==> src/rtl/char_string_render.sv <==
// char_string_render: draws a NUM_CHARS-glyph string from a 5x7 font at
// 2**SCALE_LOG2 scale. Placement and text are latched on frame_tick so the
// picture never tears. Fixed 2-cycle latency from x/y to display.
// Optional feature macro: BLINK_EN (frame-counted blink masking).
module char_string_render #(
   parameter int NUM_CHARS    = 8,
   parameter int SCALE_LOG2   = 2,
   parameter int BLINK_FRAMES = 30
) (
   input  logic                   clk,
   input  logic                   reset,
   input  logic                   frame_tick,
   input  logic [9:0]             start_x,
   input  logic [9:0]             start_y,
   input  logic [5*NUM_CHARS-1:0] text,
   input  logic                   blink,
   input  logic [9:0]             x,
   input  logic [9:0]             y,
   output logic                   display
);

   localparam int          CELL  = 1 << SCALE_LOG2;
   localparam logic [10:0] BOX_W = 11'(NUM_CHARS * 6 * CELL);
   localparam logic [10:0] BOX_H = 11'(7 * CELL);

   // 5x7 glyph rows packed row 0 first (MSBs); bit 4 of a row is the leftmost column
   function automatic logic [34:0] font_rom(input logic [4:0] code);
      case (code)
         5'd0:  font_rom = {5'b01110, 5'b10001, 5'b10011, 5'b10101, 5'b11001, 5'b10001, 5'b01110};
         5'd1:  font_rom = {5'b00100, 5'b01100, 5'b00100, 5'b00100, 5'b00100, 5'b00100, 5'b01110};
         5'd2:  font_rom = {5'b01110, 5'b10001, 5'b00001, 5'b00010, 5'b00100, 5'b01000, 5'b11111};
         5'd3:  font_rom = {5'b11111, 5'b00010, 5'b00100, 5'b00010, 5'b00001, 5'b10001, 5'b01110};
         5'd4:  font_rom = {5'b00010, 5'b00110, 5'b01010, 5'b10010, 5'b11111, 5'b00010, 5'b00010};
         5'd5:  font_rom = {5'b11111, 5'b10000, 5'b11110, 5'b00001, 5'b00001, 5'b10001, 5'b01110};
         5'd6:  font_rom = {5'b00110, 5'b01000, 5'b10000, 5'b11110, 5'b10001, 5'b10001, 5'b01110};
         5'd7:  font_rom = {5'b11111, 5'b00001, 5'b00010, 5'b00100, 5'b01000, 5'b01000, 5'b01000};
         5'd8:  font_rom = {5'b01110, 5'b10001, 5'b10001, 5'b01110, 5'b10001, 5'b10001, 5'b01110};
         5'd9:  font_rom = {5'b01110, 5'b10001, 5'b10001, 5'b01111, 5'b00001, 5'b00010, 5'b01100};
         5'd10: font_rom = {5'b01110, 5'b10001, 5'b10001, 5'b11111, 5'b10001, 5'b10001, 5'b10001}; // A
         5'd11: font_rom = {5'b11111, 5'b10000, 5'b10000, 5'b11110, 5'b10000, 5'b10000, 5'b11111}; // E
         5'd12: font_rom = {5'b01110, 5'b10001, 5'b10000, 5'b10111, 5'b10001, 5'b10001, 5'b01111}; // G
         5'd13: font_rom = {5'b01110, 5'b00100, 5'b00100, 5'b00100, 5'b00100, 5'b00100, 5'b01110}; // I
         5'd14: font_rom = {5'b10000, 5'b10000, 5'b10000, 5'b10000, 5'b10000, 5'b10000, 5'b11111}; // L
         5'd15: font_rom = {5'b10001, 5'b11011, 5'b10101, 5'b10101, 5'b10001, 5'b10001, 5'b10001}; // M
         5'd16: font_rom = {5'b10001, 5'b10001, 5'b11001, 5'b10101, 5'b10011, 5'b10001, 5'b10001}; // N
         5'd17: font_rom = {5'b01110, 5'b10001, 5'b10001, 5'b10001, 5'b10001, 5'b10001, 5'b01110}; // O
         5'd18: font_rom = {5'b11110, 5'b10001, 5'b10001, 5'b11110, 5'b10000, 5'b10000, 5'b10000}; // P
         5'd19: font_rom = {5'b11110, 5'b10001, 5'b10001, 5'b11110, 5'b10100, 5'b10010, 5'b10001}; // R
         5'd20: font_rom = {5'b01111, 5'b10000, 5'b10000, 5'b01110, 5'b00001, 5'b00001, 5'b11110}; // S
         5'd21: font_rom = {5'b10001, 5'b10001, 5'b10001, 5'b10001, 5'b10001, 5'b01010, 5'b00100}; // V
         5'd22: font_rom = {5'b10001, 5'b10001, 5'b10001, 5'b10101, 5'b10101, 5'b10101, 5'b01010}; // W
         5'd23: font_rom = {5'b10001, 5'b10001, 5'b01010, 5'b00100, 5'b00100, 5'b00100, 5'b00100}; // Y
         5'd24: font_rom = {5'b00000, 5'b00100, 5'b00000, 5'b00000, 5'b00000, 5'b00100, 5'b00000}; // :
         default: font_rom = '0;
      endcase
   endfunction

   logic [9:0]             sx_q, sy_q;
   logic [5*NUM_CHARS-1:0] txt_q;

   // Shadow placement/text, only updated at frame start
   always_ff @(posedge clk) begin
      if (reset) begin
         sx_q  <= '0;
         sy_q  <= '0;
         txt_q <= '1;
      end else if (frame_tick) begin
         sx_q  <= start_x;
         sy_q  <= start_y;
         txt_q <= text;
      end
   end

   // Stage 1: box test and cell coordinates, sums widened so boxes clip rather than wrap.
   // The character code is picked here so a pixel sharing a cycle with frame_tick
   // sees the old text as well as the old placement.
   logic [10:0] dx, dy, cx, idx;
   logic        in_box_d, in_box_q;
   logic [4:0]  code_d, code_q;
   logic [2:0]  col_d, col_q, row_d, row_q;

   // Stage 1 combinational decode
   always_comb begin
      dx       = {1'b0, x} - {1'b0, sx_q};
      dy       = {1'b0, y} - {1'b0, sy_q};
      in_box_d = (x >= sx_q) && ({1'b0, x} < ({1'b0, sx_q} + BOX_W)) &&
                 (y >= sy_q) && ({1'b0, y} < ({1'b0, sy_q} + BOX_H));
      cx       = dx >> SCALE_LOG2;
      row_d    = 3'(dy >> SCALE_LOG2);
      idx      = cx / 11'd6;
      col_d    = 3'(cx % 11'd6);
      code_d   = 5'd31;
      for (int i = 0; i < NUM_CHARS; i++)
         if (idx == 11'(i)) code_d = txt_q[5*i +: 5];
   end

   // Stage 1 register
   always_ff @(posedge clk) begin
      if (reset) begin
         in_box_q <= 1'b0;
         code_q   <= 5'd31;
         col_q    <= '0;
         row_q    <= '0;
      end else begin
         in_box_q <= in_box_d;
         code_q   <= code_d;
         col_q    <= col_d;
         row_q    <= row_d;
      end
   end

   logic mask;

`ifdef BLINK_EN
   logic [7:0] bcnt_q;
   logic       phase_q;

   // Blink phase toggles every BLINK_FRAMES frame ticks, starting visible
   always_ff @(posedge clk) begin
      if (reset) begin
         bcnt_q  <= '0;
         phase_q <= 1'b1;
      end else if (frame_tick) begin
         if (bcnt_q == 8'(BLINK_FRAMES - 1)) begin
            bcnt_q  <= '0;
            phase_q <= ~phase_q;
         end else begin
            bcnt_q  <= bcnt_q + 8'd1;
         end
      end
   end

   assign mask = blink & ~phase_q;
`else
   logic blink_unused;
   assign blink_unused = blink;
   assign mask         = 1'b0;
`endif

   // Stage 2: font lookup; gap column and invalid rows stay dark
   logic [34:0] glyph;
   logic [4:0]  row_bits, shifted;
   logic        display_d, display_q;

   // Stage 2 combinational pixel select
   always_comb begin
      glyph    = font_rom(code_q);
      row_bits = '0;
      for (int r = 0; r < 7; r++)
         if (row_q == 3'(r)) row_bits = glyph[5*(6-r) +: 5];
      shifted   = 5'(row_bits << col_q);
      display_d = in_box_q && (col_q < 3'd5) && shifted[4] && !mask;
   end

   // Stage 2 register
   always_ff @(posedge clk) begin
      if (reset) display_q <= 1'b0;
      else       display_q <= display_d;
   end

   assign display = display_q;

endmodule

==> config.mk <==
export PLATFORM = asap7
export DESIGN_NAME = char_string_render
export DESIGN_NICKNAME = d
export VERILOG_FILES = /design/src/rtl/char_string_render.sv
export SDC_FILE = /design/constraint.sdc
export NUM_CORES = 1
export LEC_CHECK = 0
export BUFFER_PORTS_ARGS = -buffer_cell BUFx2_ASAP7_75t_R
export CORE_ASPECT_RATIO = 0.75
export CORE_UTILIZATION = 30
export CORNER = TC
export DETAILED_ROUTE_END_ITERATION = 8
export GPL_ROUTABILITY_DRIVEN = 0
export PLACE_DENSITY_LB_ADDON = 0.12
export SLEW_MARGIN = 20
export SYNTH_ARGS = -nofsm -noshare
export SYNTH_HDL_FRONTEND = slang
export SYNTH_SLANG_ARGS = --single-unit
==> constraint.sdc <==
# times in ps, capacitances in fF
create_clock -name clk -period 900 [get_ports clk]
set_input_delay 90 -clock clk [delete_from_list [all_inputs] [get_ports clk]]
set_output_delay 90 -clock clk [all_outputs]
set_load 5 [all_outputs]
==> asap7_excerpts/config.mk <==
# Some lines of asap7/config.mk
# The design's config.mk overrides what is set with ?=.
export DONT_USE_CELLS          = *x1p*_ASAP7* *xp*_ASAP7*
export DONT_USE_CELLS          += SDF* ICG*
export PLACE_DENSITY ?= 0.60
export MIN_ROUTING_LAYER       ?= M2
export MIN_CLK_ROUTING_LAYER   ?= M4
export MAX_ROUTING_LAYER       ?= M7
==> asap7_excerpts/tech.lef <==
# Some lines of asap7/lef/asap7_tech_1x_201209.lef
LAYER M2
  TYPE ROUTING ;
  DIRECTION HORIZONTAL ;
  WIDTH 0.018 ;
  PITCH 0.045 0.036 ;
END M2
LAYER M3
  TYPE ROUTING ;
  DIRECTION VERTICAL ;
  PITCH 0.036 ;
  WIDTH 0.018 ;
END M3
LAYER M4
  TYPE ROUTING ;
  DIRECTION HORIZONTAL ;
  PITCH 0.048 ;
  WIDTH 0.024 ;
END M4
LAYER M5
  TYPE ROUTING ;
  DIRECTION VERTICAL ;
  PITCH 0.048 ;
  WIDTH 0.024 ;
END M5
LAYER M6
  TYPE ROUTING ;
  DIRECTION HORIZONTAL ;
  PITCH 0.064 ;
  WIDTH 0.032 ;
END M6
LAYER M7
  TYPE ROUTING ;
  DIRECTION VERTICAL ;
  PITCH 0.064 ;
  WIDTH 0.032 ;
  TYPE ROUTING ;
  DIRECTION VERTICAL ;
END M7
# Some lines of asap7/lef/asap7sc7p5t_28_R_1x_220121a.lef
SITE asap7sc7p5t
  CLASS CORE ;
  SIZE 0.054 BY 0.270 ;
END asap7sc7p5t
==> asap7_excerpts/setRC.tcl <==
# Some lines of asap7/setRC.tcl
# kohm/um and fF/um, for estimates until the routed wires are extracted.
set_layer_rc -layer M2 -resistance 4.62311E-02 -capacitance 1.84542E-01
set_layer_rc -layer M3 -resistance 3.63251E-02 -capacitance 1.53955E-01
set_layer_rc -layer M4 -resistance 2.03083E-02 -capacitance 1.89434E-01
set_layer_rc -layer M5 -resistance 1.93005E-02 -capacitance 1.71593E-01
set_layer_rc -layer M6 -resistance 1.18619E-02 -capacitance 1.76146E-01
set_layer_rc -layer M7 -resistance 1.25311E-02 -capacitance 1.47030E-01
set_wire_rc -signal -resistance 3.23151E-02 -capacitance 1.73323E-01
set_wire_rc -clock -resistance 5.13971E-02 -capacitance 1.44549E-01
==> asap7_excerpts/cells.lib <==
/* Parts of the Liberty data used for synthesis and timing (excerpt, values as in the source).
   Cells: for some kinds of gate, the type with the most instances after synthesis of run 1. Some
   cells of the worst setup path after synthesis of run 1 are included. Delay tables are given for
   some arcs of that path, cut to the rows and columns near its slews and loads. Where several
   tables fit an arc's edges, the slowest sets its delay; tables that set no delay on this path are
   left out. All files have the units and conditions of the first. Everything else is left out. */
/* asap7/lib/NLDM/asap7sc7p5t_AO_RVT_TT_nldm_211120.lib.gz */
library (asap7sc7p5t_AO_RVT_TT_nldm_211120) {
  delay_model : table_lookup;
  capacitive_load_unit (1,ff);
  leakage_power_unit : "1pW";
  time_unit : "1ps";
  voltage_unit : "1V";
  input_threshold_pct_fall : 50;
  input_threshold_pct_rise : 50;
  nom_temperature : 25;
  nom_voltage : 0.7;
  output_threshold_pct_fall : 50;
  output_threshold_pct_rise : 50;
  slew_lower_threshold_pct_fall : 10;
  slew_lower_threshold_pct_rise : 10;
  slew_upper_threshold_pct_fall : 90;
  slew_upper_threshold_pct_rise : 90;
  operating_conditions (PVT_0P7V_25C) {
    process : 1;
    temperature : 25;
    voltage : 0.7;
  }
  lu_table_template (delay_template_7x7_x1) {
    variable_1 : input_net_transition;
    variable_2 : total_output_net_capacitance;
  }
  cell (AO21x1_ASAP7_75t_R) {
    area : 0.08748;
    leakage_power () {
      value : 121.333;
    }
    pin (Y) {
      direction : output;
      function : "(A1 * A2) + (B)";
    }
    pin (A1) {
      direction : input;
      capacitance : 0.556025;
    }
    pin (A2) {
      direction : input;
      capacitance : 0.57002;
    }
    pin (B) {
      direction : input;
      capacitance : 0.570737;
    }
  }
  cell (AOI221x1_ASAP7_75t_R) {
    area : 0.20412;
    pin (Y) {
      direction : output;
      function : "(!A1 * !B1 * !C) + (!A1 * !B2 * !C) + (!A2 * !B1 * !C) + (!A2 * !B2 * !C)";
      timing () {
        related_pin : "A2";
        timing_sense : negative_unate;
        timing_type : combinational;
        when : "(A1 * B1 * !B2 * !C)";
        cell_rise (delay_template_7x7_x1) {
          index_1 ("5, 10, 20");
          index_2 ("1.44, 2.88");
          values ( \
            "18.6713, 27.0234", \
            "20.0742, 28.4322", \
            "22.3926, 30.7628" \
          );
        }
      }
    }
    pin (A1) {
      direction : input;
      capacitance : 0.882277;
    }
    pin (A2) {
      direction : input;
      capacitance : 0.835462;
    }
    pin (B1) {
      direction : input;
      capacitance : 0.88196;
    }
    pin (B2) {
      direction : input;
      capacitance : 0.841105;
    }
    pin (C) {
      direction : input;
      capacitance : 0.869254;
    }
  }
}
/* asap7/lib/NLDM/asap7sc7p5t_INVBUF_RVT_TT_nldm_220122.lib.gz */
library (asap7sc7p5t_INVBUF_RVT_TT_nldm_211120) {
  lu_table_template (delay_template_7x7_x1) {
    variable_1 : input_net_transition;
    variable_2 : total_output_net_capacitance;
  }
  cell (BUFx6f_ASAP7_75t_R) {
    area : 0.1458;
    pin (Y) {
      direction : output;
      function : "A";
      timing () {
        related_pin : "A";
        timing_sense : positive_unate;
        timing_type : combinational;
        cell_fall (delay_template_7x7_x1) {
          index_1 ("10, 20, 40");
          index_2 ("5.76, 11.52");
          values ( \
            "19.9362, 23.7036", \
            "23.4789, 27.2467", \
            "29.6023, 33.501" \
          );
        }
      }
    }
    pin (A) {
      direction : input;
      capacitance : 1.20287;
    }
  }
}
/* asap7/lib/NLDM/asap7sc7p5t_OA_RVT_TT_nldm_211120.lib.gz */
library (asap7sc7p5t_OA_RVT_TT_nldm_211120) {
  lu_table_template (delay_template_7x7_x1) {
    variable_1 : input_net_transition;
    variable_2 : total_output_net_capacitance;
  }
  cell (OA31x2_ASAP7_75t_R) {
    area : 0.2187;
    pin (Y) {
      direction : output;
      function : "(A1 * B1) + (A2 * B1) + (A3 * B1)";
      timing () {
        related_pin : "B1";
        timing_sense : positive_unate;
        timing_type : combinational;
        when : "(A1 * !A2 * !A3)";
        cell_fall (delay_template_7x7_x1) {
          index_1 ("5, 10");
          index_2 ("5.76, 11.52, 23.04");
          values ( \
            "37.0893, 47.7973, 67.172", \
            "38.7167, 49.4156, 68.7913" \
          );
        }
      }
    }
    pin (A1) {
      direction : input;
      capacitance : 0.881756;
    }
    pin (A2) {
      direction : input;
      capacitance : 0.886317;
    }
    pin (A3) {
      direction : input;
      capacitance : 1.06364;
    }
    pin (B1) {
      direction : input;
      capacitance : 0.5018;
    }
  }
}
/* asap7/lib/NLDM/asap7sc7p5t_SEQ_RVT_TT_nldm_220123.lib */
library (asap7sc7p5t_SEQ_RVT_TT_nldm_220123) {
  cell (DFFHQNx1_ASAP7_75t_R) {
    area : 0.2916;
    leakage_power () {
      value : 229.737;
    }
    pin (QN) {
      direction : output;
      function : "IQN";
    }
    pin (CLK) {
      direction : input;
      capacitance : 0.474736;
    }
    pin (D) {
      direction : input;
      capacitance : 0.558822;
    }
    ff (IQN,IQNN) {
      clocked_on : "CLK";
      next_state : "!D";
    }
  }
}
/* asap7/lib/NLDM/asap7sc7p5t_SIMPLE_RVT_TT_nldm_211120.lib.gz */
library (asap7sc7p5t_SIMPLE_RVT_TT_nldm_211120) {
  lu_table_template (delay_template_7x7_x1) {
    variable_1 : input_net_transition;
    variable_2 : total_output_net_capacitance;
  }
  cell (AND2x2_ASAP7_75t_R) {
    area : 0.08748;
    leakage_power () {
      value : 149.786;
    }
    pin (Y) {
      direction : output;
      function : "(A * B)";
    }
    pin (A) {
      direction : input;
      capacitance : 0.483326;
    }
    pin (B) {
      direction : input;
      capacitance : 0.526322;
    }
  }
  cell (AND5x1_ASAP7_75t_R) {
    area : 0.11664;
    pin (Y) {
      direction : output;
      function : "(A * B * C * D * E)";
      timing () {
        related_pin : "E";
        timing_sense : positive_unate;
        timing_type : combinational;
        cell_fall (delay_template_7x7_x1) {
          index_1 ("10, 20, 40");
          index_2 ("5.76, 11.52, 23.04");
          values ( \
            "41.3717, 60.2932, 97.7713", \
            "45.1237, 64.0465, 101.53", \
            "52.0948, 71.025, 108.492" \
          );
        }
      }
    }
    pin (A) {
      direction : input;
      capacitance : 0.515454;
    }
    pin (B) {
      direction : input;
      capacitance : 0.467662;
    }
    pin (C) {
      direction : input;
      capacitance : 0.466734;
    }
    pin (D) {
      direction : input;
      capacitance : 0.468173;
    }
    pin (E) {
      direction : input;
      capacitance : 0.505024;
    }
  }
  cell (NAND2x1_ASAP7_75t_R) {
    area : 0.08748;
    leakage_power () {
      value : 91.2355;
    }
    pin (Y) {
      direction : output;
      function : "(!A) + (!B)";
    }
    pin (A) {
      direction : input;
      capacitance : 0.990183;
    }
    pin (B) {
      direction : input;
      capacitance : 0.990331;
    }
  }
  cell (NAND2x2_ASAP7_75t_R) {
    area : 0.1458;
    pin (Y) {
      direction : output;
      function : "(!A) + (!B)";
      timing () {
        related_pin : "A";
        timing_sense : negative_unate;
        timing_type : combinational;
        cell_fall (delay_template_7x7_x1) {
          index_1 ("20, 40");
          index_2 ("1.44, 2.88");
          values ( \
            "10.524, 13.0343", \
            "13.0704, 16.1821" \
          );
        }
      }
    }
    pin (A) {
      direction : input;
      capacitance : 1.92205;
    }
    pin (B) {
      direction : input;
      capacitance : 2.03952;
    }
  }
  cell (OR2x2_ASAP7_75t_R) {
    area : 0.08748;
    leakage_power () {
      value : 150.186;
    }
    pin (Y) {
      direction : output;
      function : "(A) + (B)";
    }
    pin (A) {
      direction : input;
      capacitance : 0.506717;
    }
    pin (B) {
      direction : input;
      capacitance : 0.520764;
    }
  }
  cell (OR5x1_ASAP7_75t_R) {
    area : 0.11664;
    pin (Y) {
      direction : output;
      function : "(A) + (B) + (C) + (D) + (E)";
      timing () {
        related_pin : "E";
        timing_sense : positive_unate;
        timing_type : combinational;
        cell_fall (delay_template_7x7_x1) {
          index_1 ("5, 10");
          index_2 ("0.72, 1.44, 2.88");
          values ( \
            "45.4282, 49.9858, 57.2298", \
            "46.5301, 51.051, 58.3369" \
          );
        }
      }
    }
    pin (A) {
      direction : input;
      capacitance : 0.516661;
    }
    pin (B) {
      direction : input;
      capacitance : 0.469667;
    }
    pin (C) {
      direction : input;
      capacitance : 0.468006;
    }
    pin (D) {
      direction : input;
      capacitance : 0.468636;
    }
    pin (E) {
      direction : input;
      capacitance : 0.505944;
    }
  }
  cell (XOR2x2_ASAP7_75t_R) {
    area : 0.16038;
    pin (Y) {
      direction : output;
      function : "(A * !B) + (!A * B)";
      timing () {
        related_pin : "B";
        timing_sense : negative_unate;
        timing_type : combinational;
        when : "A";
        cell_rise (delay_template_7x7_x1) {
          index_1 ("5, 10");
          index_2 ("1.44, 2.88, 5.76");
          values ( \
            "32.5345, 36.3248, 42.84", \
            "34.2749, 38.0655, 44.5554" \
          );
        }
      }
    }
    pin (A) {
      direction : input;
      capacitance : 0.920837;
    }
    pin (B) {
      direction : input;
      capacitance : 0.972031;
    }
  }
}
[Word-level counts from Yosys, hierarchy flattened]
Memory sizes are Yosys's and may differ from the RTL's. A register that Yosys moved wholly into a read port is not among the register bits.
Cells that the tools add are included.
Word-level totals
  flip-flop bits (word level): 68
  ROM bits: 1120
  input port bits: 84
  output and inout bits: 1
  logic and storage cells: 56
  memories kept: 1
Operators by class
  add/sub/neg operators: 4
  div/mod/pow operators: 2
  order comparisons: 5
  equal/unequal tests: 13
  shift-type cells: 1
  mux-type cells: 16
  reduce and logical (&&, ||, !) cells: 7
Memory list
  (no name shown): words 32, width 35, rd ports 1, clocked after Yosys merged registers in 1, write ports 0, RTL line 28  | case (code)
Operators with widths (number)
  $mux 5: 16
  $eq 11x3->1 const B: 4
  $eq 11x2->1 const B: 2
  $lt 10x11->1: 2
  $ge 10x10->1: 2
  $add 10x5->11 const B: 1
  $add 10x8->11 const B: 1
  $div 9x3->11 const B: 1
  $eq 11x1->1 const B: 1
  $logic_not 11->1: 1
  $mod 9x3->11 const B: 1
  $sub 10x10->11: 1
  $eq 3x3->1 const B: 3
  $eq 3x2->1 const B: 2
  $logic_and 1x1->1: 5
  $shl 5x3->5: 1
  $sub 5x5->5: 1
  $eq 3x1->1 const B: 1
  $logic_not 3->1: 1
  $lt 3x3->1 const B: 1

[Logic depth before layout (Yosys ltp)]
Gate-level depths: netlist of run 1.
  word-level depth: 12
  gate-level depth with buffers: 20
  gate-level depth less buffers: 16

[Worst setup path after synthesis of run 1]
Ideal clock, no wire load.
  path type: input port to flip-flop
  start point: input x[4]
  end point: register glyph[23] (netlist name)
  setup time: 21.4 ps
  data arrival time: 688.0 ps
  data required time: 878.6 ps
  setup slack: 190.6 ps
  cell stages on the path: 17
  buffers on the path: 2
  cell sequence: XOR2x2 > NAND2x2 > AOI221x1 > AOI211x1 > XOR2x2 > AND5x1 > OR5x1 > AO211x2 > BUFx6f > AOI221x1 > NAND2x1 > OA21x2 > OA31x2 > BUFx6f > OR3x2 > OA211x2 > AOI211x1
Between the ends
  longest elaborated chain between the ends: 12
  elaborated cells on any way between the ends: 19
  those cells by class: add/sub (1); div (1); eq/ne (7); mux (9); reduce/logical (1)
RTL lines
  start: declaration: RTL line 17  | input logic [9:0] x,
  $sub 10x10->11 (*): RTL line 84  | dx = {1'b0, x} - {1'b0, sx_q};
  $div 9x3->11 (*): RTL line 90  | idx = cx / 11'd6;
  $logic_not 11->1: RTL line 94  | if (idx == 11'(i)) code_d = txt_q[5*i +: 5];
  $mux 5 (7 in series): RTL line 94
  $mux 5 (*): RTL line 94
  $mux 5 (no line) (*)
Mark *: on every way between the ends. The rest lies on a longest branch, timed or not.
A chain may end at the register's enable or synchronous reset.

[Final worst setup path of run 1]
  start point: register sx_q[3]
  end point: register glyph[23] (netlist name)
Between the ends
  longest elaborated chain between the ends: 12
  elaborated cells on any way between the ends: 19
  those cells by class: add/sub (1); div (1); eq/ne (7); mux (9); reduce/logical (1)
RTL lines
  start: declaration: RTL line 58  | logic [9:0] sx_q, sy_q;
  start signal: assignment: RTL line 68  | sx_q <= start_x;
  $sub 10x10->11 (*): RTL line 84
  $div 9x3->11 (*): RTL line 90
  $logic_not 11->1: RTL line 94
  $mux 5 (7 in series): RTL line 94
  $mux 5 (*): RTL line 94
  $mux 5 (no line) (*)
Marked as above.

[Use of the excerpt's cells after synthesis of run 1]
Instances and area
  DFFHQNx1: number 103, area of all instances 30.035 sq um
  AO21x1: number 94, area of all instances 8.223 sq um
  NAND2x1: number 91, area of all instances 7.961 sq um
  OR2x2: number 57, area of all instances 4.986 sq um
  AND2x2: number 54, area of all instances 4.724 sq um
  AND5x1: number 18, area of all instances 2.100 sq um
  XOR2x2: number 13, area of all instances 2.085 sq um
  AOI221x1: number 7, area of all instances 1.429 sq um
  OR5x1: number 5, area of all instances 0.583 sq um
  BUFx6f: number 3, area of all instances 0.437 sq um
  NAND2x2: number 3, area of all instances 0.437 sq um
  OA31x2: number 2, area of all instances 0.437 sq um
  other types (29): number 399, area of all instances 41.218 sq um
  total: number 849, area of all instances 104.655 sq um

[Slew, load and delay along the worst setup path after synthesis of run 1]
Ideal clock, no wire load.
Launch
  path type: input port to flip-flop
  arrival at the input port: 90.0 ps
Arcs
  XOR2x2: pins B to Y, transitions fall to rise, slew at the input 0.0 ps, output load 4.81 fF, cell delay 39.0 ps, arrival at the output 129.0 ps
  NAND2x2: pins A to Y, transitions rise to fall, slew at the input 27.0 ps, output load 1.88 fF, cell delay 12.2 ps, arrival at the output 141.2 ps
  AOI221x1: pins A2 to Y, transitions fall to rise, slew at the input 13.5 ps, output load 2.16 fF, cell delay 25.0 ps, arrival at the output 166.3 ps
  AOI211x1: pins A1 to Y, transitions rise to fall, slew at the input 37.9 ps, output load 7.28 fF, cell delay 60.1 ps, arrival at the output 226.3 ps
  XOR2x2: pins A to Y, transitions fall to fall, slew at the input 100.9 ps, output load 4.71 fF, cell delay 58.7 ps, arrival at the output 285.0 ps
  AND5x1: pins E to Y, transitions fall to fall, slew at the input 24.9 ps, output load 0.51 fF, cell delay 29.6 ps, arrival at the output 314.6 ps
  OR5x1: pins E to Y, transitions fall to fall, slew at the input 8.0 ps, output load 1.82 fF, cell delay 52.5 ps, arrival at the output 367.1 ps
  AO211x2: pins C to Y, transitions fall to fall, slew at the input 24.3 ps, output load 1.79 fF, cell delay 28.8 ps, arrival at the output 395.9 ps
  BUFx6f: pins A to Y, transitions fall to fall, slew at the input 12.0 ps, output load 8.27 fF, cell delay 22.3 ps, arrival at the output 418.2 ps
  AOI221x1: pins B2 to Y, transitions fall to rise, slew at the input 14.1 ps, output load 4.11 fF, cell delay 35.6 ps, arrival at the output 453.8 ps
  NAND2x1: pins B to Y, transitions rise to fall, slew at the input 67.0 ps, output load 3.74 fF, cell delay 31.4 ps, arrival at the output 485.2 ps
  OA21x2: pins A2 to Y, transitions fall to fall, slew at the input 38.5 ps, output load 0.49 fF, cell delay 31.5 ps, arrival at the output 516.7 ps
  OA31x2: pins B1 to Y, transitions fall to fall, slew at the input 8.9 ps, output load 8.67 fF, cell delay 43.8 ps, arrival at the output 560.5 ps
  BUFx6f: pins A to Y, transitions fall to fall, slew at the input 36.6 ps, output load 6.40 fF, cell delay 29.0 ps, arrival at the output 589.5 ps
  OR3x2: pins B to Y, transitions fall to fall, slew at the input 12.9 ps, output load 4.47 fF, cell delay 43.9 ps, arrival at the output 633.4 ps
  OA211x2: pins B to Y, transitions fall to fall, slew at the input 24.9 ps, output load 0.88 fF, cell delay 40.4 ps, arrival at the output 673.9 ps
  AOI211x1: pins B to Y, transitions fall to rise, slew at the input 13.7 ps, output load 0.56 fF, cell delay 14.2 ps, arrival at the output 688.0 ps
End of the path
  data arrival time: 688.0 ps
  data required time: 878.6 ps
  setup slack: 190.6 ps

==> results of run 1 <==
-- Yosys cell counts, types with 7 or more instances --
cell,n
AND2x2,54
AND3x1,37
AND4x1,12
AND5x1,18
AO21x1,94
AO221x1,14
AO22x1,7
AO32x1,13
AOI21x1,11
AOI221x1,7
BUFx2,47
DFFHQNx1,103
INVx1,32
MAJx2,11
NAND2x1,91
NOR2x1,18
OA211x2,45
OA21x2,45
OAI21x1,13
OR2x2,57
OR3x1,37
XNOR2x2,16
XOR2x2,13
-- through the flow --
stage | area, sq um | hold WS, ps | setup slack [ps] | std cells
after CTS | 114 | 58.3 | 103 | 1024
after floorplan | 105 | 57.6 | 191 | 849
after detailed placement | 111 | 66.7 | 64.9 | 1008
final | 114 | 61.4 | 98.8 | 1024
after global placement | 111 | 66.6 | 61.9 | 1008
after global routing | 114 | 57.5 | 74.6 | 1024
-- cell families after synthesis --
family,Yosys count
XOR/XNOR,29
AND/OR/NAND/NOR,340
buffers and inverters,87
adder cells (fa/ha/maj),12
AO/OA/AOI/OAI,278
flip-flops,103
-- where the power goes --
part / switching [mW] / total, mW / internal (mW) / leakage [nW]
clock network: 0.0499 / 0.100 / 0.0504 / 3.40
logic: 0.102 / 0.191 / 0.0888 / 74.5
registers: 0.0104 / 0.165 / 0.154 / 22.8
-- cell type report --
cell class | count | area (sq um) | share of cell area
clock buffer | 13 | 2.23 | 0.0196
timing repair buffer | 96 | 7.19 | 0.0632
tap | 118 | 3.44 | 0.0303
multi-input combinational | 659 | 68.9 | 0.606
clock inverter | 3 | 0.496 | 0.00436
inverter | 32 | 1.43 | 0.0126
sequential | 103 | 30.0 | 0.264
-- layer usage --
metal  vias up  GRT usage  share of wire
M1        3189          -              -
M2        4380      0.186           0.49
M3         330      0.120           0.42
M4          68     0.0199          0.058
M5           0     0.0156          0.027
M6           0          0              0
M7           -          0              0
-- final timing paths --
check / to / startpoint / cells after the start
setup / recovery: glyph[23]$_DFF_P_ / sx_q[3]$_SDFFE_PP0P_ / 16
hold / removal: sy_q[8]$_SDFFE_PP0P_ / start_y[8] / 2
setup reg to reg: glyph[23]$_DFF_P_ / sx_q[3]$_SDFFE_PP0P_ / 16
hold reg to reg: display$_SDFF_PP0_ / in_box_q$_SDFF_PP0_ / 2
-- flip-flops by register name (all words and copies together) (netlist names) --
signal	cells
txt_q	40
glyph	35
sx_q	10
sy_q	10
col_q	3
row_q	3
display	1
in_box_q	1
==> results by group, run 1 <==
Status
  – Status: finished, final reports clean

Drt
  – Remaining antenna violation count: 0
  – Routed length on M4: 144 um
  – Final WL: 2480 um
  – Iteration count of the initial detailed-routing pass: 4
  – Initial DRC Count: 235
  – Routed vias: 7967
  – Vias/cell: 7.78
  – M2 WL: 1230 um
  – DR WL M3: 1040 um
  – Wirelength per Cell: 2.42 um
  – DRC: 0

Synthesis
  – Syn_area_per_cell: 0.123 sq um
  – Compound-Gate Fraction of Synth Area: 0.302
  – Mapped Cells: 849
  – Yosys reg bits: 103
  – Post-synthesis simple-gate area fraction: 0.297
  – XOR/XNOR Fraction of Synth Area: 0.0444
  – Synth top area cells: DFFHQNx1 (29%), AO21x1 (7.9%), NAND2x1 (7.6%)
  – Count of different cell masters after synthesis: 41
  – Synth top area share: 0.287
  – Area share of fa/ha/maj cells after synthesis: 0.0157
  – Netlist Area Pre-Place: 105 sq um
  – Main combinational cell family by area after synthesis: compound AO/OA/AOI/OAI gates
  – Syn_nets: 934
  – Post-synth ARST share: 0
  – Synthesis warning total: 1
  – Sequential-to-total area share from yosys stat: 0.287
  – Yosys top cell by area: DFFHQNx1
  – Top_reg_cell synth: DFFHQNx1

Critical path
  – CP max stage delay: 68 ps
  – Max FO, Critical Path: 11
  – CP bufs+invs: 1
  – Crit. End Element: register
  – Crit path DAT: 840 ps
  – Crit path cell chain: XOR2x2 -> AND4x1 -> AOI221x1 -> OR3x1 -> AND3x1 -> AND5x1 -> OR5x1 -> AO211x2 -> AOI221x1 -> NAND2x1 -> OA211x2 -> AO22x1 -> BUFx3 -> OR3x2 -> OA211x2 -> AOI211x1
  – WS Path Type: reg -> reg
  – CP max stage cell: DFFHQNx1
  – R2R Setup Slk: 99 ps
  – Critical path's top delay family: compound AO/OA/AOI/OAI gates
  – Critical Path RT: 939 ps
  – Crit path launch type: register

Final layout
  – Area growth syn-to-layout: 8.68%
  – Nets: 986
  – Layout Utilization: 0.332
  – Most frequent cells in the layout: DFFHQNx1 (103), AO21x1 (94), NAND2x1 (91)
  – Layout cell share with drive strength beyond 1: 0.415
  – Ant. Diodes: 0
  – Filler cells: 1700
  – Commonest non-fill, non-tap cell in the layout: DFFHQNx1

CTS
  – Hold_buf cts: 0
  – Total CTS buffers: 9
  – Setup repair bufs after CTS: 0
  – H-tree depth: 3
  – Worst-path clk slew: 23 ps
  – CTS tree: built
  – CTS Sinks: 103
  – Root Buffer: BUFx8
  – Resize count post-CTS: 0
  – Clk Latency, worst-skew pair: 58 ps
  – Max clock buf depth: 2

Hold path
  – Worst hold path type: in -> reg

Floorplanning
  – Row count: 59
  – Starting Density: 0.306
  – Die Wd: 23.6 um
  – Die area: 428 sq um
  – Core Region: 342 sq um
  – Die height: 18.2 um
  – I/O pins: 85

Timing
  – Clock skew: 4.95 ps
  – Crit share post-route: 0.890
  – Rel. slew slack: 0.358
  – Final min period: 801 ps
  – Finish-stage setup viols: 0
  – Worst-Margin Slew: 205 ps
  – Setup_tns: 0 ps
  – RSZ-0062 raised after global routing: false
  – Max Slew Vio Count: 0
  – Max Freq: 1250 MHz
  – Final Hold Vio Count: 0

Power and ir drop
  – VDD IR max: 1.36 mV
  – P_leak: 101 nW
  – PD cells: 4010 mW/mm^2
  – Total power: 0.456 mW

Global route
  – Total congestion overflow: 0
  – First-pass GRT wire length: 3830 um
  – Largest net degree at the start of global routing: 73
  – Tot GR Track Use: 0.0696
  – Vias in the first global route: 7186

Run
  – Maxcap violations: 0

Placement
  – Input/output buffers: 83
  – HPWL Detailed: 1840 um
No activity file was read; power rests on OpenSTA's default activity.
==> run 2, diff against run 1 <==
--- a/config.mk
+++ b/config.mk
@@ -5,6 +5,8 @@
 export SDC_FILE = /design/constraint.sdc
 export NUM_CORES = 1
 export LEC_CHECK = 0
+export ABC_AREA = 1
+export ABC_CLOCK_PERIOD_IN_PS = 900
 export BUFFER_PORTS_ARGS = -buffer_cell BUFx2_ASAP7_75t_R
 export CORE_ASPECT_RATIO = 0.75
 export CORE_UTILIZATION = 30
==> results by group, run 2 <==
Critical path
  – CP most frequent cell: OAI21x1
  – WS Path Type: reg -> reg
  – Crit path launch type: register
  – Crit. End Element: register
  – CP max stage delay: 73 ps
  – CP max stage cell: DFFHQNx1
  – Max FO, Critical Path: 7
  – Critical Path RT: 946 ps
  – Crit path DAT: 853 ps

Timing
  – Max Freq: 1240 MHz
  – Worst-Margin Slew: 199 ps
  – Finish-stage setup viols: 0
  – RSZ-0062 raised after global routing: false
  – Hold Slack: 50.0 ps
  – Final min period: 807 ps
  – Setup_tns: 0 ps
  – Max Slew Vio Count: 0
  – Crit share post-route: 0.896
  – Final Hold Vio Count: 0
  – Clock skew: 4.59 ps
  – Rel. slew slack: 0.377

Synthesis
  – Top_reg_cell synth: DFFHQNx1
  – Yosys reg bits: 103
  – Mapped Cells: 854
  – Syn_nets: 939
  – Synth top area share: 0.290
  – Yosys top cell by area: DFFHQNx1
  – Sequential-to-total area share from yosys stat: 0.290
  – Synth top area cells: DFFHQNx1 (29%), OAI21x1 (12%), AOI21x1 (11%)
  – Syn_area_per_cell: 0.121 sq um
  – Top cells by count, synth: NAND2x1 (115), INVx1 (107), OAI21x1 (106), DFFHQNx1 (103), AOI21x1 (96)
  – Synthesis warning total: 1
  – Most frequent cell after synthesis: NAND2x1
  – Count of different cell masters after synthesis: 35
  – Post-synth ARST share: 0
  – Netlist Area Pre-Place: 104 sq um

CTS
  – H-tree depth: 3
  – Resize count post-CTS: 0
  – CTS tree: built
  – Root Buffer: BUFx8
  – Total CTS buffers: 9
  – Worst-path clk slew: 21 ps
  – Setup repair bufs after CTS: 0
  – Hold_buf cts: 0
  – CTS Sinks: 103
  – Max clock buf depth: 2
  – Clk Latency, worst-skew pair: 60 ps

Drt
  – Routed vias: 7146
  – Final WL: 2200 um
  – DR WL M3: 972 um
  – Wirelength per Cell: 2.08 um
  – Routed length on M4: 111 um
  – Remaining antenna violation count: 0
  – M2 WL: 1030 um
  – DRC: 0
  – Vias/cell: 6.75
  – Initial DRC Count: 126
  – Iteration count of the initial detailed-routing pass: 3

Power and ir drop
  – PD cells: 4420 mW/mm^2
  – P_leak: 94.4 nW
  – VDD IR max: 1.86 mV

Status
  – Status: finished, final reports clean

Floorplanning
  – Starting Density: 0.304
  – Die Wd: 23.5 um
  – Die height: 18.1 um
  – Core Region: 341 sq um
  – Row count: 59
  – I/O pins: 85
  – Die area: 424 sq um

Final layout
  – Ant. Diodes: 0
  – Layout cell share with drive strength beyond 1: 0.250
  – Most frequent cells in the layout: NAND2x1 (115), INVx1 (107), OAI21x1 (106)
  – Layout Utilization: 0.338
  – Area growth syn-to-layout: 11.2%
  – Reg with most FFs: txt_q
  – Max reg flops: 40
  – Commonest non-fill, non-tap cell in the layout: NAND2x1
  – Nets: 1020

Hold path
  – Worst hold path type: in -> reg

Placement
  – Input/output buffers: 83
  – HPWL Detailed: 1800 um

Global route
  – Total congestion overflow: 0
  – Largest net degree at the start of global routing: 78
  – Vias in the first global route: 6737
  – Tot GR Track Use: 0.0652
  – First-pass GRT wire length: 3480 um

Run
  – Maxcap violations: 0
run 2: changes by cell type after synthesis, moves of 19 or more:
cell / before / now
OAI21x1: 13 / 106
AOI21x1: 11 / 96
AO21x1: 94 / 17
INVx1: 32 / 107
NOR2x1: 18 / 82
OR2x2: 57 / 2
AND2x2: 54 / 14
OR3x1: 37 / 8
OA211x2: 45 / 19
NAND2x1: 91 / 115
BUFx2: 47 / 25
AND3x1: 37 / 18
run 2: layout make-up:
| cell class | instances | area [sq um] |
|---|---|---|
| Clock inverter | 5 | 0.583 |
| Clock buffer | 11 | 1.90 |
| Inverter | 117 | 5.29 |
| Multi-Input combinational cell | 606 | 66.2 |
| Tap cell | 118 | 3.44 |
| Sequential cell | 103 | 30.0 |
| Fill cell | 1672 | 225 |
| Timing Repair Buffer | 98 | 7.79 |
run 2: worst max-delay path: cells and delay by family (launching register included):
family,cells,cell delay (ps)
AOI/OAI and AO/OA,11,287
and+or+nand+nor,13,268
buffers and inverters,5,105
DFF,1,73
xor gates and xnor gates,1,51
run 2: logic make-up after synthesis:
family / after synthesis / synth area share
AO/OA/AOI/OAI: 292 / 0.327
XOR/XNOR: 27 / 0.0418
adder cells (fa/ha/maj): 5 / 0.00704
buffers and inverters: 145 / 0.0712
flip-flops: 103 / 0.290
AND/OR/NAND/NOR: 282 / 0.263
run 2: per-stage QoR:
step                      power, mW  area [sq um]  std cells  setup WS, ps
after CTS                     0.513           115       1057          91.0
after floorplan               0.382           104        854           134
after detailed placement      0.418           112       1041          49.0
final                         0.509           115       1058          93.4
after global placement        0.419           112       1041          47.8
after global routing          0.531           115       1058          50.8
run 2: report_power, final:
part / switching, mW / total [mW] / internal [mW] / leakage (nW)
Clock: 0.0533 / 0.0982 / 0.0449 / 3.36
Combinational: 0.157 / 0.239 / 0.0817 / 68.1
Sequential: 0.0111 / 0.173 / 0.161 / 23.0
run 2: routing by layer:
layer / global-route usage / up-vias / share of wire
M1: - / 2994 / -
M2: 0.162 / 3853 / 0.47
M3: 0.117 / 220 / 0.44
M4: 0.0210 / 77 / 0.050
M5: 0.0212 / 2 / 0.039
M6: 0 / 0 / 0
M7: 0 / - / 0
run 2: worst paths after layout:
path | from | to | slack (ps) | cells past startpoint
worst max-delay path | sx_q[4]$_SDFFE_PP0P_ | glyph[27]$_DFF_P_ | 93 | 30
worst min-delay path | text[8] | txt_q[8]$_SDFFE_PP1P_ | 50 | 3
worst max register to register | sx_q[4]$_SDFFE_PP0P_ | glyph[27]$_DFF_P_ | 93 | 30
worst min register to register | txt_q[34]$_SDFFE_PP1P_ | txt_q[34]$_SDFFE_PP1P_ | 51 | 1
==> run 3, diff against run 2 <==
==> constraint.sdc (replaced) <==
# times in ps, capacitances in fF
create_clock -name clk -period 900 [get_ports clk]
set_input_delay 45 -clock clk [delete_from_list [all_inputs] [get_ports clk]]
set_output_delay 45 -clock clk [all_outputs]
set_load 5 [all_outputs]
==> results by group, run 3 (same netlist as run 2, synthesis figures left out) <==
Drt
  – Remaining antenna violation count: 0
  – Final WL: 2220 um
  – DRC: 0
  – Routed length on M4: 100 um
  – Iteration count of the initial detailed-routing pass: 4
  – Vias/cell: 6.74
  – DR WL M3: 980 um
  – Routed vias: 7121
  – Initial DRC Count: 114
  – M2 WL: 1050 um
  – Wirelength per Cell: 2.10 um

CTS
  – Hold_buf cts: 0
  – Clk Latency, worst-skew pair: 60 ps
  – CTS tree: built
  – Total CTS buffers: 9
  – CTS Sinks: 103
  – Resize count post-CTS: 0
  – Setup repair bufs after CTS: 0
  – Max clock buf depth: 2
  – Root Buffer: BUFx8
  – H-tree depth: 3
  – Worst-path clk slew: 22 ps

Hold path
  – Worst hold path type: in -> reg

Critical path
  – Crit path launch type: register
  – Crit path DAT: 869 ps
  – Crit. End Element: register
  – Max FO, Critical Path: 13
  – CP max stage cell: DFFHQNx1
  – WS Path Type: reg -> reg
  – CP max stage delay: 75 ps
  – Critical Path RT: 944 ps

Placement
  – Input/output buffers: 83
  – Dpl ws: 77.0 ps
  – HPWL Detailed: 1810 um

Final layout
  – Most frequent cells in the layout: NAND2x1 (115), INVx1 (107), OAI21x1 (106)
  – Commonest non-fill, non-tap cell in the layout: NAND2x1
  – Max reg flops: 40
  – Layout cell share with drive strength beyond 1: 0.248
  – Nets: 1018
  – Reg with most FFs: txt_q
  – Area growth syn-to-layout: 10.9%
  – Ant. Diodes: 0
  – Filler cells: 1699

Global route
  – Tot GR Track Use: 0.0656
  – First-pass GRT wire length: 3520 um
  – Vias in the first global route: 6765
  – Total congestion overflow: 0
  – Largest net degree at the start of global routing: 47

Timing
  – Crit share post-route: 0.916
  – Final min period: 824 ps
  – Finish-stage setup viols: 0
  – Max Freq: 1210 MHz
  – Setup ws final: 75.7 ps
  – Max Slew Vio Count: 0
  – Clock skew: 5.22 ps
  – Final Hold Vio Count: 0
  – RSZ-0062 raised after global routing: false
  – Worst-Margin Slew: 239 ps
  – Hold Slack: 5.17 ps
  – Setup_tns: 0 ps
  – Rel. slew slack: 0.253

Power and ir drop
  – PD cells: 4420 mW/mm^2
  – P_leak: 93.6 nW
  – VDD IR max: 1.30 mV

Floorplanning
  – Row count: 59
  – Die area: 424 sq um
  – Die height: 18.1 um
  – I/O pins: 85
  – Die Wd: 23.5 um
  – Core Region: 341 sq um
  – Starting Density: 0.304

Status
  – Status: finished, final reports clean

Run
  – Maxcap violations: 0
==> run 3: path summary, 6_finish.rpt <==
path | start | to | slack [ps] | depth (start not counted)
hold reg to reg | txt_q[33]$_SDFFE_PP1P_ | txt_q[33]$_SDFFE_PP1P_ | 52 | 1
setup / recovery | sx_q[4]$_SDFFE_PP0P_ | glyph[30]$_DFF_P_ | 76 | 29
setup reg to reg | sx_q[4]$_SDFFE_PP0P_ | glyph[30]$_DFF_P_ | 76 | 29
hold / removal | text[29] | txt_q[29]$_SDFFE_PP1P_ | 5 | 3
==> run 3: final cells by class <==
type / instances / area (sq um) / share of cell area
multi-input cells: 606 / 66.2 / 0.576
flip-flops and latches: 103 / 30.0 / 0.261
repair buffers: 96 / 7.26 / 0.0632
inverters: 117 / 5.29 / 0.0461
well taps: 118 / 3.44 / 0.0299
clock buffers: 11 / 1.90 / 0.0165
clock inverters: 5 / 0.802 / 0.00698
==> run 3: layer usage <==
| metal | track usage | part of all wire | up-vias |
|---|---|---|---|
| M1 | - | - | 2990 |
| M2 | 0.166 | 0.48 | 3829 |
| M3 | 0.119 | 0.44 | 231 |
| M4 | 0.0186 | 0.045 | 71 |
| M5 | 0.0188 | 0.037 | 0 |
| M6 | 0 | 0 | 0 |
| M7 | 0 | 0 | - |
==> run 3: metrics by stage <==
stage          instance area (sq um)  cells  total power, mW   util
2_1_floorplan                    104    854            0.382      -
3_3_place_gp                     112   1040            0.419  0.329
3_5_place_dp                     112   1040            0.418  0.329
4_1_cts                          115   1056            0.513  0.337
5_1_grt                          115   1056            0.531  0.337
6_report                         115   1056            0.508  0.337
==> run 3: report_power, final <==
group | total [mW] | switching [mW] | internal [mW]
Sequential | 0.172 | 0.0110 | 0.161
Combinational | 0.238 | 0.157 | 0.0811
Clock | 0.0978 | 0.0528 | 0.0450
==> run 3: worst max-delay path, delay by kind of cell (launching register included) <==
| kind | cells | cell delay [ps] |
|---|---|---|
| XOR/XNOR | 1 | 51 |
| AND/OR/NAND/NOR | 12 | 269 |
| buffers and inverters | 5 | 110 |
| AO/OA/AOI/OAI | 11 | 290 |
| flip-flops | 1 | 75 |
